## src/rtl/fetch_unit_if.sv

```systemverilog
// Instruction-memory request/response bundle between the fetch stage and imem.
// Combinational wires only; the fetch side drives req/addr, memory drives ready/rdata.
// Memory may hold imem_ready low for any number of cycles; the fetch side keeps addr stable.
interface fetch_unit_if;
  logic        imem_req;
  logic [31:0] imem_addr;
  logic        imem_ready;
  logic [31:0] imem_rdata;

  modport master (
    output imem_req,
    output imem_addr,
    input  imem_ready,
    input  imem_rdata
  );

  modport slave (
    input  imem_req,
    input  imem_addr,
    output imem_ready,
    output imem_rdata
  );
endinterface

```

## src/rtl/fetch_unit.sv

```systemverilog
// Instruction fetch stage: PC, single outstanding imem request, IF/ID register.
// Latency: zero-wait memory puts an instruction requested in cycle N into IF/ID at N+1.
// Backpressure: a stall parks one returned word in a skid buffer and stops requesting.
module fetch_unit #(
  parameter logic [31:0] RESET_PC  = 32'h0000_0000,
  parameter logic [31:0] NOP_INSTR = 32'h0000_0013
) (
  input  logic                clk,
  input  logic                rst,
  input  logic                pc_write,
  input  logic                if_id_write,
  input  logic                branch_taken,
  input  logic [31:0]         branch_target,
  fetch_unit_if.master        imem,
  output logic                if_id_valid,
  output logic [31:0]         if_id_pc,
  output logic [31:0]         if_id_pc_plus4,
  output logic [31:0]         if_id_instr
);

  typedef enum logic [1:0] {
    FETCH = 2'd0,
    HOLD  = 2'd1,
    DRAIN = 2'd2
  } state_t;

  state_t      state, state_nxt;
  logic [31:0] pc, pc_nxt;
  logic [31:0] req_addr, req_addr_nxt;
  logic [31:0] hold_instr, hold_nxt;
  logic        id_load;
  logic        id_bubble;
  logic [31:0] id_instr_src;
  logic [31:0] pc_plus4;
  logic        advance;

  assign advance  = pc_write && if_id_write;
  assign pc_plus4 = pc + 32'd4;

  // DRAIN re-presents the stale address so the pending handshake stays stable.
  assign imem.imem_req  = !rst && (state != HOLD);
  assign imem.imem_addr = (state == DRAIN) ? req_addr : pc;

  // Next-state, next-PC and IF/ID load/bubble decisions.
  always_comb begin
    state_nxt    = state;
    pc_nxt       = pc;
    req_addr_nxt = req_addr;
    hold_nxt     = hold_instr;
    id_load      = 1'b0;
    id_bubble    = 1'b0;
    id_instr_src = hold_instr;
    case (state)
      FETCH: begin
        // pc cannot move while a request waits, so re-latching it is harmless.
        req_addr_nxt = pc;
        if (imem.imem_ready) begin
          if (branch_taken) begin
            pc_nxt    = branch_target;
            id_bubble = 1'b1;
          end else if (advance) begin
            id_load      = 1'b1;
            id_instr_src = imem.imem_rdata;
            pc_nxt       = pc_plus4;
          end else begin
            hold_nxt  = imem.imem_rdata;
            state_nxt = HOLD;
          end
        end else if (branch_taken) begin
          pc_nxt    = branch_target;
          id_bubble = 1'b1;
          state_nxt = DRAIN;
        end else if (if_id_write) begin
          id_bubble = 1'b1;
        end
      end
      HOLD: begin
        if (branch_taken) begin
          pc_nxt    = branch_target;
          id_bubble = 1'b1;
          state_nxt = FETCH;
        end else if (advance) begin
          id_load   = 1'b1;
          pc_nxt    = pc_plus4;
          state_nxt = FETCH;
        end
      end
      DRAIN: begin
        if (branch_taken) begin
          pc_nxt    = branch_target;
          id_bubble = 1'b1;
        end else if (if_id_write) begin
          id_bubble = 1'b1;
        end
        if (imem.imem_ready) begin
          state_nxt = FETCH;
        end
      end
      default: state_nxt = FETCH;
    endcase
  end

  // State register.
  always_ff @(posedge clk) begin
    if (rst) begin
      state <= FETCH;
    end else begin
      state <= state_nxt;
    end
  end

  // PC, outstanding address, skid buffer and IF/ID register.
  always_ff @(posedge clk) begin
    if (rst) begin
      pc             <= RESET_PC;
      req_addr       <= RESET_PC;
      hold_instr     <= NOP_INSTR;
      if_id_valid    <= 1'b0;
      if_id_pc       <= 32'd0;
      if_id_pc_plus4 <= 32'd0;
      if_id_instr    <= NOP_INSTR;
    end else begin
      pc         <= pc_nxt;
      req_addr   <= req_addr_nxt;
      hold_instr <= hold_nxt;
      if (id_load) begin
        if_id_valid    <= 1'b1;
        if_id_pc       <= pc;
        if_id_pc_plus4 <= pc_plus4;
        if_id_instr    <= id_instr_src;
      end else if (id_bubble) begin
        if_id_valid <= 1'b0;
        if_id_instr <= NOP_INSTR;
      end
    end
  end

endmodule

```

## src/flat_wrapper.sv

```systemverilog
// flat-port wrapper written by rule: the top's interface ports become plain ports
module fetch_unit_flat 
#(
  parameter logic [31:0] RESET_PC  = 32'h0000_0000,
  parameter logic [31:0] NOP_INSTR = 32'h0000_0013
)
  (clk, rst, pc_write, if_id_write, branch_taken, branch_target, if_id_valid, if_id_pc, if_id_pc_plus4, if_id_instr, imem_imem_req, imem_imem_addr, imem_imem_ready, imem_imem_rdata);
  fetch_unit_if imem_i ();
  input  logic clk;
  input  logic rst;
  input  logic pc_write;
  input  logic if_id_write;
  input  logic branch_taken;
  input  logic [31:0] branch_target;
  output logic if_id_valid;
  output logic [31:0] if_id_pc;
  output logic [31:0] if_id_pc_plus4;
  output logic [31:0] if_id_instr;
  output wire logic [$bits(imem_i.imem_req)-1:0] imem_imem_req;
  output wire logic [$bits(imem_i.imem_addr)-1:0] imem_imem_addr;
  input wire logic [$bits(imem_i.imem_ready)-1:0] imem_imem_ready;
  input wire logic [$bits(imem_i.imem_rdata)-1:0] imem_imem_rdata;
  assign imem_imem_req = imem_i.imem_req;
  assign imem_imem_addr = imem_i.imem_addr;
  assign imem_i.imem_ready = imem_imem_ready;
  assign imem_i.imem_rdata = imem_imem_rdata;
  fetch_unit #(.RESET_PC(RESET_PC), .NOP_INSTR(NOP_INSTR)) u_core (.clk(clk), .rst(rst), .pc_write(pc_write), .if_id_write(if_id_write), .branch_taken(branch_taken), .branch_target(branch_target), .imem(imem_i), .if_id_valid(if_id_valid), .if_id_pc(if_id_pc), .if_id_pc_plus4(if_id_pc_plus4), .if_id_instr(if_id_instr));
endmodule
```

## config.mk

```make
export PLATFORM = asap7
export DESIGN_NAME = fetch_unit_flat
export DESIGN_NICKNAME = d
export VERILOG_FILES = /design/src/rtl/fetch_unit_if.sv /design/src/rtl/fetch_unit.sv /design/src/flat_wrapper.sv
export SDC_FILE = /design/constraint.sdc
export NUM_CORES = 1
export LEC_CHECK = 0
export ABC_AREA = 0
export BUFFER_PORTS_ARGS = -buffer_cell BUFx2_ASAP7_75t_R
export CELL_PAD_IN_SITES_DETAIL_PLACEMENT = 1
export CELL_PAD_IN_SITES_GLOBAL_PLACEMENT = 1
export CORE_MARGIN = 1.2
export CORE_UTILIZATION = 44
export CORNER = WC
export DETAILED_ROUTE_END_ITERATION = 12
export PLACE_DENSITY_LB_ADDON = 0.08
export SYNTH_ARGS = -nofsm -noshare
export SYNTH_HDL_FRONTEND = slang
export SYNTH_SLANG_ARGS = --single-unit
```

## constraint.sdc

```tcl
# times in ps, capacitances in fF
create_clock -name clk -period 655 [get_ports clk]
set_clock_uncertainty 10 [all_clocks]
set_input_delay 131 -clock clk [delete_from_list [all_inputs] [get_ports clk]]
set_output_delay 131 -clock clk [all_outputs]
set_load 5 [all_outputs]
```

* Word-level counts from Yosys, hierarchy flattened
Index checks and enable logic that the tools add are counted.
** Storage, ports and cells
- Register bits after elaboration :: 195
- Latch bits :: 0
- Bits in writable memories :: 0
- Bits in read-only memories :: 0
- Input port bits :: 70
- Output and inout port bits :: 130
- Memories :: 0
** Cells by class
- $add $sub $neg :: 1
- $mul :: 0
- Divide/modulo/power cells :: 0
- Order comparisons :: 0
- Equal/unequal tests :: 8
- Shift-type cells :: 0
- Muxes and demuxes :: 31
- Bitwise operators :: 2
- Reduce and logical (&&, ||, !) cells :: 8
** Operators with widths (count)
- 32-bit two-way mux :: 11
- 32-bit one-hot mux with 3 select lines :: 1
- 32-bit by 3-bit adder with 32-bit output, second input constant :: 1
- 2-bit two-way mux :: 7
- 1-bit two-way mux :: 9
- 3-bit inequality test, second input constant :: 3
- 2-bit one-hot mux with 3 select lines :: 1
- 5-bit AND reduction :: 1
- 4-bit AND reduction :: 1
- 3-bit by 2-bit inequality test with 1-bit output, second input constant :: 1
- 1-bit one-hot mux with 3 select lines :: 1
- 3-bit nonzero test :: 1
- 2-bit by 1-bit equality test with 1-bit output, second input constant :: 1
- 2-bit equality test, second input constant :: 1
- 1-bit logical AND :: 2
- 2-bit logical NOT :: 1
- 2-bit by 1-bit inequality test with 1-bit output, second input constant :: 1
- 2-bit inequality test, second input constant :: 1
- 1-bit NOT :: 2
- 1-bit one-hot mux with 2 select lines :: 1
- 2-bit nonzero test :: 1
- 1-bit logical NOT :: 1

* Depth between registers and ports, before layout
Gate-level depths: netlist of the first run.
- Word-level depth :: 6
- Mapped depth :: 9
- Depth with buffers taken out :: 6

* Least setup slack after synthesis of the first run
OpenSTA, ideal clock, no wires.
- Kind :: register to register
- From :: reg u_core.pc[6]
- To :: reg u_core.if_id_pc_plus4[22]
- Library setup time :: 27.6 ps
- Arrival time :: 493.4 ps
- Slack :: 124.1 ps
- Cell stages (with the launch flop) :: 9
- Period minus slack after synthesis :: 530.9 ps
- Cells stage by stage :: DFFHQNx1 > OR5x2 > OR3x1 > BUFx6f > OR4x1 > NOR2x1 > OA21x2 > AO32x1 > BUFx2
** On the way
- Word-level cells in the longest chain between the ends :: 1
** RTL lines
- start, declared :: line fetch_unit.sv:28 : logic [31:0] pc, pc_nxt;
- start signal, assigned :: line fetch_unit.sv:123 : pc <= pc_nxt;
- 32-bit by 3-bit adder with 32-bit output :: line fetch_unit.sv:38 : assign pc_plus4 = pc + 32'd4;
- end signal, assigned :: line fetch_unit.sv:129 : if_id_pc_plus4 <= pc_plus4;
- end, declared :: line fetch_unit.sv:17 : output logic [31:0] if_id_pc_plus4,
No other way between the ends.
A chain may end at the register's enable or synchronous reset.

* Worst setup path in the final report of the first run
- From :: reg u_core.state[1]
- To :: out imem_imem_addr[0]
** On the way
- Word-level cells in the longest chain between the ends :: 2
** RTL lines
- start, declared :: line fetch_unit.sv:27 : state_t state, state_nxt;
- start signal, assigned :: line fetch_unit.sv:108 : state <= state_nxt;
- 2-bit equality test :: line fetch_unit.sv:42 : assign imem.imem_addr = (state == DRAIN) ? req_addr : pc;
- 32-bit two-way mux :: line fetch_unit.sv:42
- end, declared :: line flat_wrapper.sv:20 : output wire logic [$bits(imem_i.imem_addr)-1:0] imem_imem_addr;
No other way between the ends.

==> impl_metrics.toml, run 1 <==
[pwr]
p_leak_nw = 2130
clockPowerShare = 0.392
peakVddDrop_mv = 1.69
p_per_area_mw_per_mm2 = 4260
pwr-share-comb = 0.156
p_seq_frac = 0.451
cell_internal_pwr_mw = 0.496
switching_share = 0.258
switchingPower_mw = 0.174

[worst_setup_path]
cp_slowest_cell = "DFFHQNx1"
critical_path.cell_chain = "INVx2, NAND2x1, BUFx4, AOI21x1, BUFx2"
critPathCaptureType = "primary output"
critPathLaunchType = "register"
cp.buffers_inverters = 3
path_class = "reg -> out"
required_ps = 514
cpPeakStageDelay_ps = 108
crit_fanout = 20
arrival_ps = 488
critical_path.top_delay_family = "buffers and inverters"

[synthesis]
avgSynthCellArea_um2 = 0.120
postSynthCellCount = 1218
yosysUniqueCellTypes = 38
seq_area_frac_synth = 0.384
synthesis.area_um2 = 147
ys_ff_latch = 193
syn-num-nets = 1288
synth_warnings = 1

[clock_network]
path_clk_slew_ps = 27
h-tree-depth = 4
cts_setup_buffers = 0
numClockSinks = 193
cts_buffers = 17
cts_tree = "done"
clk_latency_ps = 129
cts_root_buf = "BUFx4"
clk_path_buf_depth = 2

[detailed_routing]
wirelength_um = 3650
dr.pass1.iters = 3
avgRoutedWirePerCell_um = 2.64
drtIter0Drc = 276
num_vias = 10600
drc = 0
via_per_inst = 7.69
antenna_left = 0

[global_route]
grt_max_degree = 65
grt_usage = 0.102
grt_overflow = 0
grt_pass1_vias = 10200
grt_pass1_wl_um = 5550

[layout]
fin_cells = 1382
drive_gt1_frac = 0.417
final_nets = 1306
final_cell_mix = "BUFx2, DFFHQNx1, OA211x2"
area_growth_pct = 7.50
mostFrequentLayoutCell = "BUFx2"
antenna_cells = 0

[placed_design]
dp_hpwl_um = 2530
gp_congestion = 0.524
port-buffer-count = 199
dp.cells = 1351

[timing]
post-route-min-period_ps = 629
setup_tns_ps = 0
slew_viol_final = 0
hold_viol_final = 0
rsz0062_at_grt = "false"
fin_crit_sh = 0.961
max_slew_margin = 0.360
worstMarginPinSlew_ps = 205
fmax_mhz = 1590
setup_violations = 0

[worst_hold_path]
min_path_type = "in -> reg"

[floorplanning]
core_area_um2 = 329
die-height_um = 20.7
ios = 200
dieArea_um2 = 427
chipWidth_um = 20.7
rows = 67
initial_utilization = 0.446

[run_status]
outcome = "finished clean"

[job]
maxCapViolations = 0
## synthesized netlist by cell type
master / number / area, um2
OR5x1: 1 / 0.117
AO33x2: 2 / 0.292
XNOR2x1: 2 / 0.350
AO211x2: 1 / 0.233
OR4x1: 11 / 1.12
OR2x2: 12 / 1.05
NOR3x1: 1 / 0.160
OA22x2: 5 / 0.729
BUFx5: 1 / 0.117
AND2x2: 20 / 1.75
BUFx2: 223 / 16.3
AOI22x1: 1 / 0.146
NOR2x1: 15 / 1.31
AOI221x1: 1 / 0.204
XNOR2x2: 7 / 1.12
NAND2x1: 113 / 9.89
BUFx6f: 4 / 0.583
XOR2x2: 1 / 0.160
OR3x1: 19 / 1.66
MAJx2: 1 / 0.131
OA21x2: 46 / 4.69
AO32x1: 15 / 1.75
OAI22x1: 1 / 0.146
AO221x1: 11 / 1.60
OAI21x1: 8 / 0.933
OA211x2: 156 / 18.2
DFFHQNx1: 193 / 56.3
OR5x2: 2 / 0.262
INVx1: 141 / 6.17
OR2x4: 1 / 0.117
BUFx3: 3 / 0.262
AO21x1: 74 / 6.47
AND2x4: 1 / 0.146
AOI211x1: 1 / 0.175
AND4x1: 2 / 0.204
AO22x1: 2 / 0.262
AND3x1: 80 / 7.00
AOI21x1: 40 / 4.67
## logic make-up (layout without fill, tap and decap cells)
group | count (synthesis) | count (layout) | synth area share
flip-flops | 193 | 193 | 0.384
XOR/XNOR | 10 | 10 | 0.0111
adder cells (fa/ha/maj) | 1 | 1 | 0.000894
AO/OA/AOI/OAI | 364 | 364 | 0.276
buffers and inverters | 372 | 402 | 0.159
AND/OR/NAND/NOR | 278 | 278 | 0.169
## worst reg2reg max path: stages, from the launching register on
cell and delay [ps]:
DFFHQNx1 109, OR5x2 110, OR3x1 95, OR4x1 98, OA21x2 48, OR3x1 47, AOI221x1 22
## power groups by stage
stage / combinational [mW] / sequential (mW) / clock, mW
after floorplan: 0.0936 / 0.311 / 0
after global placement: 0.105 / 0.313 / 0
after detailed placement: 0.106 / 0.313 / 0
after CTS: 0.106 / 0.304 / 0.266
after global routing: 0.111 / 0.304 / 0.275
final: 0.105 / 0.303 / 0.264
## area by class of cell
class / count / area [um2]
flip-flops and latches: 193 / 56.3
fillers: 2224 / 171
multi-input cells: 653 / 67.1
repair buffers: 230 / 17.4
clock inverters: 6 / 0.714
inverters: 141 / 6.23
clock buffers: 25 / 6.08
well taps: 134 / 3.91
## registers in the layout (all words and copies together) (netlist names)
signal,flops
u_core.hold_instr,32
u_core.if_id_instr,32
u_core.if_id_pc_plus4,32
u_core.pc,32
u_core.req_addr,32
u_core.if_id_pc,30
u_core.state,2
u_core.if_id_valid,1
## through the flow
| stage | instance area [um2] | utilization | power, mW | setup WS, ps | hold WS [ps] |
|---|---|---|---|---|---|
| final | 158 | 0.479 | 0.672 | 25.8 | 38.2 |
| after global routing | 158 | 0.479 | 0.690 | 0.336 | 29.4 |
| after global placement | 151 | 0.458 | 0.418 | 103 | 96.7 |
| after floorplan | 147 | - | 0.404 | 124 | 84.5 |
| after CTS | 158 | 0.479 | 0.676 | 9.50 | 32.7 |
| after detailed placement | 151 | 0.458 | 0.419 | 92.2 | 95.2 |
## path summary, 6_finish.rpt
| kind | from | to | slack (ps) | depth (start not counted) |
|---|---|---|---|---|
| worst max-delay path | u_core.state[1] | imem_imem_addr[0] | 26 | 5 |
| worst min-delay path | branch_target[26] | u_core.pc[26] | 38 | 3 |
| worst max register to register | u_core.pc[3] | u_core.pc[26] | 85 | 6 |
| worst min register to register | u_core.hold_instr[1] | u_core.hold_instr[1] | 98 | 2 |
## repair_timing
action,in CTS,in global routing
endpoints found under the setup margin,29,26
hold buffers,0,0
resized for setup,3,3
gates cloned,0,0
## layer usage
metal / GRT usage / up-vias / wire, um
M7: 0 / - / 0
M6: 0 / 0 / 0
M5: 0.0303 / 0 / 127
M4: 0.0318 / 137 / 287
M3: 0.206 / 523 / 1760
M2: 0.230 / 5919 / 1470
M1: - / 4052 / -
Power figures use the tool's default switching activity.
==> inputs of run 2 (changes only) <==
Settings changed: CORE_UTILIZATION 44 to 40.
==> impl_metrics.toml, run 2 (same netlist as run 1, synthesis figures left out) <==
[clock_network]
path_clk_slew_ps = 26
cts_buffers = 17
numClockSinks = 193
h-tree-depth = 4
cts_root_buf = "BUFx4"
cts_tree = "done"
clk_latency_ps = 129
postCtsHoldBufs = 0
clk_path_buf_depth = 2

[floorplanning]
initial_utilization = 0.407
chipWidth_um = 21.6
dieArea_um2 = 464
core_area_um2 = 360
ios = 200
rows = 70
die-height_um = 21.6

[global_route]
grt_max_degree = 65
grt_pass1_vias = 10000
grt_overflow = 0
grt_pass1_wl_um = 5690
grt_usage = 0.0987

[worst_setup_path]
regToRegSetupSlack_ps = 79
critPathCaptureType = "primary output"
crit_fanout = 25
path_class = "reg -> out"
r2r_cells = 6
critPathLaunchType = "register"
arrival_ps = 487
r2r_end = "u_core.pc[26]"
cp_slowest_cell = "DFFHQNx2"
cp.buffers_inverters = 2
r2r_start = "u_core.pc[3]"
critical_path.top_delay_family = "buffers and inverters"
cpPeakStageDelay_ps = 136
required_ps = 514
critical_path.cell_chain = "BUFx3, AND3x1, AOI21x1, BUFx2"

[worst_hold_path]
min_from = "branch_target[26]"
whs_path_depth = 3
min_to = "u_core.pc[26]"
min_path_type = "in -> reg"

[job]
maxCapViolations = 0

[timing]
slew_viol_final = 0
fmax_mhz = 1590
setup_violations = 0
post-route-min-period_ps = 628
setup_tns_ps = 0
fin_crit_sh = 0.959
hold_viol_final = 0
max_slew_margin = 0.221
rsz0062_at_grt = "false"
worstMarginPinSlew_ps = 249
holdWs_ps = 41.0

[pwr]
p_total_mw = 0.634
p_per_area_mw_per_mm2 = 4040
p_leak_nw = 2100
peakVddDrop_mv = 1.57

[layout]
final_nets = 1305
finalInstanceArea_um2 = 157
regArea_um2 = 56.3
antenna_cells = 0
area_growth_pct = 6.78
drive_gt1_frac = 0.417
mostFrequentLayoutCell = "BUFx2"
fillers = 2363
fin_cells = 1388
final_cell_mix = "BUFx2, DFFHQNx1, OA211x2"
multi_input_area_um2 = 67.1

[placed_design]
port-buffer-count = 199
dp_hpwl_um = 2630
dp.cells = 1354
gp_congestion = 0.536
place_area_um2 = 151

[run_status]
outcome = "finished clean"

[detailed_routing]
antenna_left = 0
drtIter0Drc = 260
wirelength_um = 3830
wl_m3_um = 1820
via_per_inst = 7.62
drc = 0
dr.pass1.iters = 4
drt-m2-wl_um = 1550
route.m4.wl_um = 335
avgRoutedWirePerCell_um = 2.76
num_vias = 10600
-- run 2: tightest hold or removal path, delay by kind of cell --
| family | cells | cell delay, ps |
|---|---|---|
| AO/OA/AOI/OAI | 2 | 40 |
| buffers and inverters | 1 | 26 |
-- run 2: worst max-delay path by stage --
stage | from | endpoint | cells after the start
6_report | u_core.state[0] | imem_imem_addr[14] | 4
5_1_grt | u_core.state[0] | imem_imem_addr[8] | 4
4_1_cts | u_core.state[1] | imem_imem_addr[10] | 5
3_5_place_dp | u_core.pc[3] | u_core.pc[26] | 6
3_3_place_gp | if_id_write | u_core.hold_instr[19] | 7
2_1_floorplan | u_core.pc[6] | u_core.if_id_pc_plus4[22] | 8
-- run 2: final cells by class --
type	instances	share of cell area
clock inverters	9	0.00503
well taps	140	0.0261
inverters	141	0.0398
multi-input cells	653	0.428
repair buffers	229	0.112
flip-flops and latches	193	0.359
clock buffers	23	0.0293
-- run 2: power breakdown --
group,switching (mW),internal [mW]
logic,0.0596,0.0454
registers,0.0108,0.292
clock network,0.104,0.120
-- run 2: per-layer routing --
layer  global-route usage  vias to the layer above  part of all wire
M7                      0                        -                 0
M6                      0                        0                 0
M5                 0.0241                        0             0.031
M4                 0.0366                      123             0.088
M3                  0.198                      517              0.48
M2                  0.222                     5892              0.41
M1                      -                     4050                 -
-- run 2: metrics by stage --
step                      utilization  setup WS, ps
after floorplan                     -           124
after global placement          0.419           102
after detailed placement        0.419          93.4
after CTS                       0.434          8.02
after global routing            0.435         0.151
final                           0.435          26.7
-- run 2: what timing repair did --
item                                    CTS  global route
setup buffers                             0             2
gates resized for setup                   6             1
gates cloned                              0             0
endpoints found under the setup margin   30            30
==> inputs of run 3 (changes only) <==
Settings changed: ABC_AREA 0 to 1.
==> impl_metrics.toml, run 3 <==
[floorplanning]
rows = 71
die-height_um = 21.8
chipWidth_um = 21.8
core_area_um2 = 371
ios = 200
initial_utilization = 0.407
dieArea_um2 = 476

[pwr]
p_per_area_mw_per_mm2 = 3990
clockPowerShare = 0.384
peakVddDrop_mv = 1.59
pwr-share-comb = 0.165
switching_share = 0.267
p_total_mw = 0.675
p_seq_frac = 0.452
p_leak_nw = 2150
cell_internal_pwr_mw = 0.492
switchingPower_mw = 0.180

[worst_setup_path]
cpPeakStageDelay_ps = 87
critical_path.cell_chain = "INVx2, NAND2x2, BUFx6f, NOR2x1, AO21x1, BUFx2"
arrival_ps = 472
path_class = "reg -> out"
required_ps = 514
critPathLaunchType = "register"
crit_fanout = 18
critPathCaptureType = "primary output"
cp_slowest_cell = "DFFHQNx1"

[layout]
mostFrequentLayoutCell = "BUFx2"
area_growth_pct = 12.0
final_cell_mix = "BUFx2, INVx1, DFFHQNx1"
antenna_cells = 0
fin_util = 0.456
fillers = 2527
final_nets = 1457
drive_gt1_frac = 0.359
fin_cells = 1542

[job]
maxCapViolations = 0

[synthesis]
avgSynthCellArea_um2 = 0.119
synthesis.area_um2 = 151
yosys.area.top_type = "DFFHQNx1"
postSynthCellCount = 1263
yosysTopAreaCellShare = 0.373
syn-num-nets = 1333
synth_most_common_cell = "INVx1"
seq_area_frac_synth = 0.373
synth_warnings = 1
ys_ff_latch = 193
synthArstFlopShare = 0
ys_top_cells_by_count = "INVx1, DFFHQNx1, OA21x2"
yosysUniqueCellTypes = 30
synth_area_leaders = "DFFHQNx1, OA21x2, NAND2x1"
synth_ff_type = "DFFHQNx1"

[detailed_routing]
wl_m3_um = 1850
antenna_left = 0
drc = 0
avgRoutedWirePerCell_um = 2.45
wirelength_um = 3780
drtIter0Drc = 194
dr.pass1.iters = 3
num_vias = 10700
route.m4.wl_um = 232
drt-m2-wl_um = 1550
via_per_inst = 6.97

[worst_hold_path]
min_path_type = "in -> reg"

[timing]
rsz0062_at_grt = "false"
fin_crit_sh = 0.935
hold_viol_final = 0
setup_tns_ps = 0
worstMarginPinSlew_ps = 282
fin_ws_ps = 42.4
fmax_mhz = 1630
slew_viol_final = 0
max_slew_margin = 0.120
post-route-min-period_ps = 613
setup_violations = 0

[clock_network]
cts_tree = "done"
cts_root_buf = "BUFx4"
postCtsHoldBufs = 0
h-tree-depth = 4
path_clk_slew_ps = 27
numClockSinks = 193
clk_path_buf_depth = 2
cts_buffers = 17
clk_latency_ps = 131

[placed_design]
gp_congestion = 0.552
place_ws_ps = 90.9
dp_hpwl_um = 2790
port-buffer-count = 199
dp.cells = 1509

[global_route]
grt_usage = 0.0961
grt_pass1_vias = 10200
grt_max_degree = 75
grt_pass1_wl_um = 5760
grt_overflow = 0

[run_status]
outcome = "finished clean"
run 3: timing repair:
action	4_1_cts	5_1_grt
gates resized for setup	1	0
setup buffers	1	0
setup endpoints to repair	29	0
run 3: through the flow:
stage / instance area [um2] / hold slack (ps)
6_report: 169 / 26.1
5_1_grt: 169 / 15.3
4_1_cts: 169 / 20.7
3_5_place_dp: 162 / 88.9
3_3_place_gp: 162 / 88.4
2_1_floorplan: 151 / 85.1
run 3: power groups by stage:
stage	logic [mW]	clock network (mW)	registers [mW]
2_1_floorplan	0.0926	0	0.313
3_3_place_gp	0.112	0	0.315
3_5_place_dp	0.112	0	0.315
4_1_cts	0.113	0.263	0.305
5_1_grt	0.117	0.271	0.306
6_report	0.111	0.259	0.305
run 3: final timing paths:
| check | slack, ps | endpoint | start | cells after the start |
|---|---|---|---|---|
| max | 42 | imem_imem_addr[19] | u_core.state[1] | 6 |
| min | 26 | u_core.pc[22] | branch_target[22] | 3 |
| max reg2reg | 116 | u_core.if_id_instr[7] | u_core.state[0] | 8 |
| min reg2reg | 89 | u_core.if_id_pc_plus4[23] | u_core.if_id_pc_plus4[23] | 2 |
run 3: logic make-up after synthesis:
family,Yosys count,share of synthesized area
simple gates,277,0.175
compound gates,460,0.319
xor+xnor,9,0.00957
fa+ha+maj,1,0.000870
flops,193,0.373
buf+inv,323,0.122
run 3: area by class of cell:
class	instances	area, um2	share of cell area
multi-input combinational	747	76.2	0.451
sequential	193	56.3	0.333
timing repair buffer	220	16.7	0.0986
inverter	208	9.27	0.0549
clock buffer	26	5.92	0.0350
tap	142	4.14	0.0245
clock inverter	6	0.539	0.00319
run 3: per-layer routing:
metal | GRT usage | share of wire | vias to the layer above
M1 | - | - | 4256
M2 | 0.214 | 0.41 | 5928
M3 | 0.197 | 0.49 | 413
M4 | 0.0300 | 0.061 | 143
M5 | 0.0267 | 0.038 | 4
M6 | 0 | 0 | 0
M7 | 0 | 0 | -
run 3: critical path, delay by kind of cell, from the launching register on:
family / cells / cell delay (ps)
buffers and inverters: 3 / 127
AO/OA/AOI/OAI: 1 / 36
flip-flops: 1 / 87
AND/OR/NAND/NOR: 2 / 76
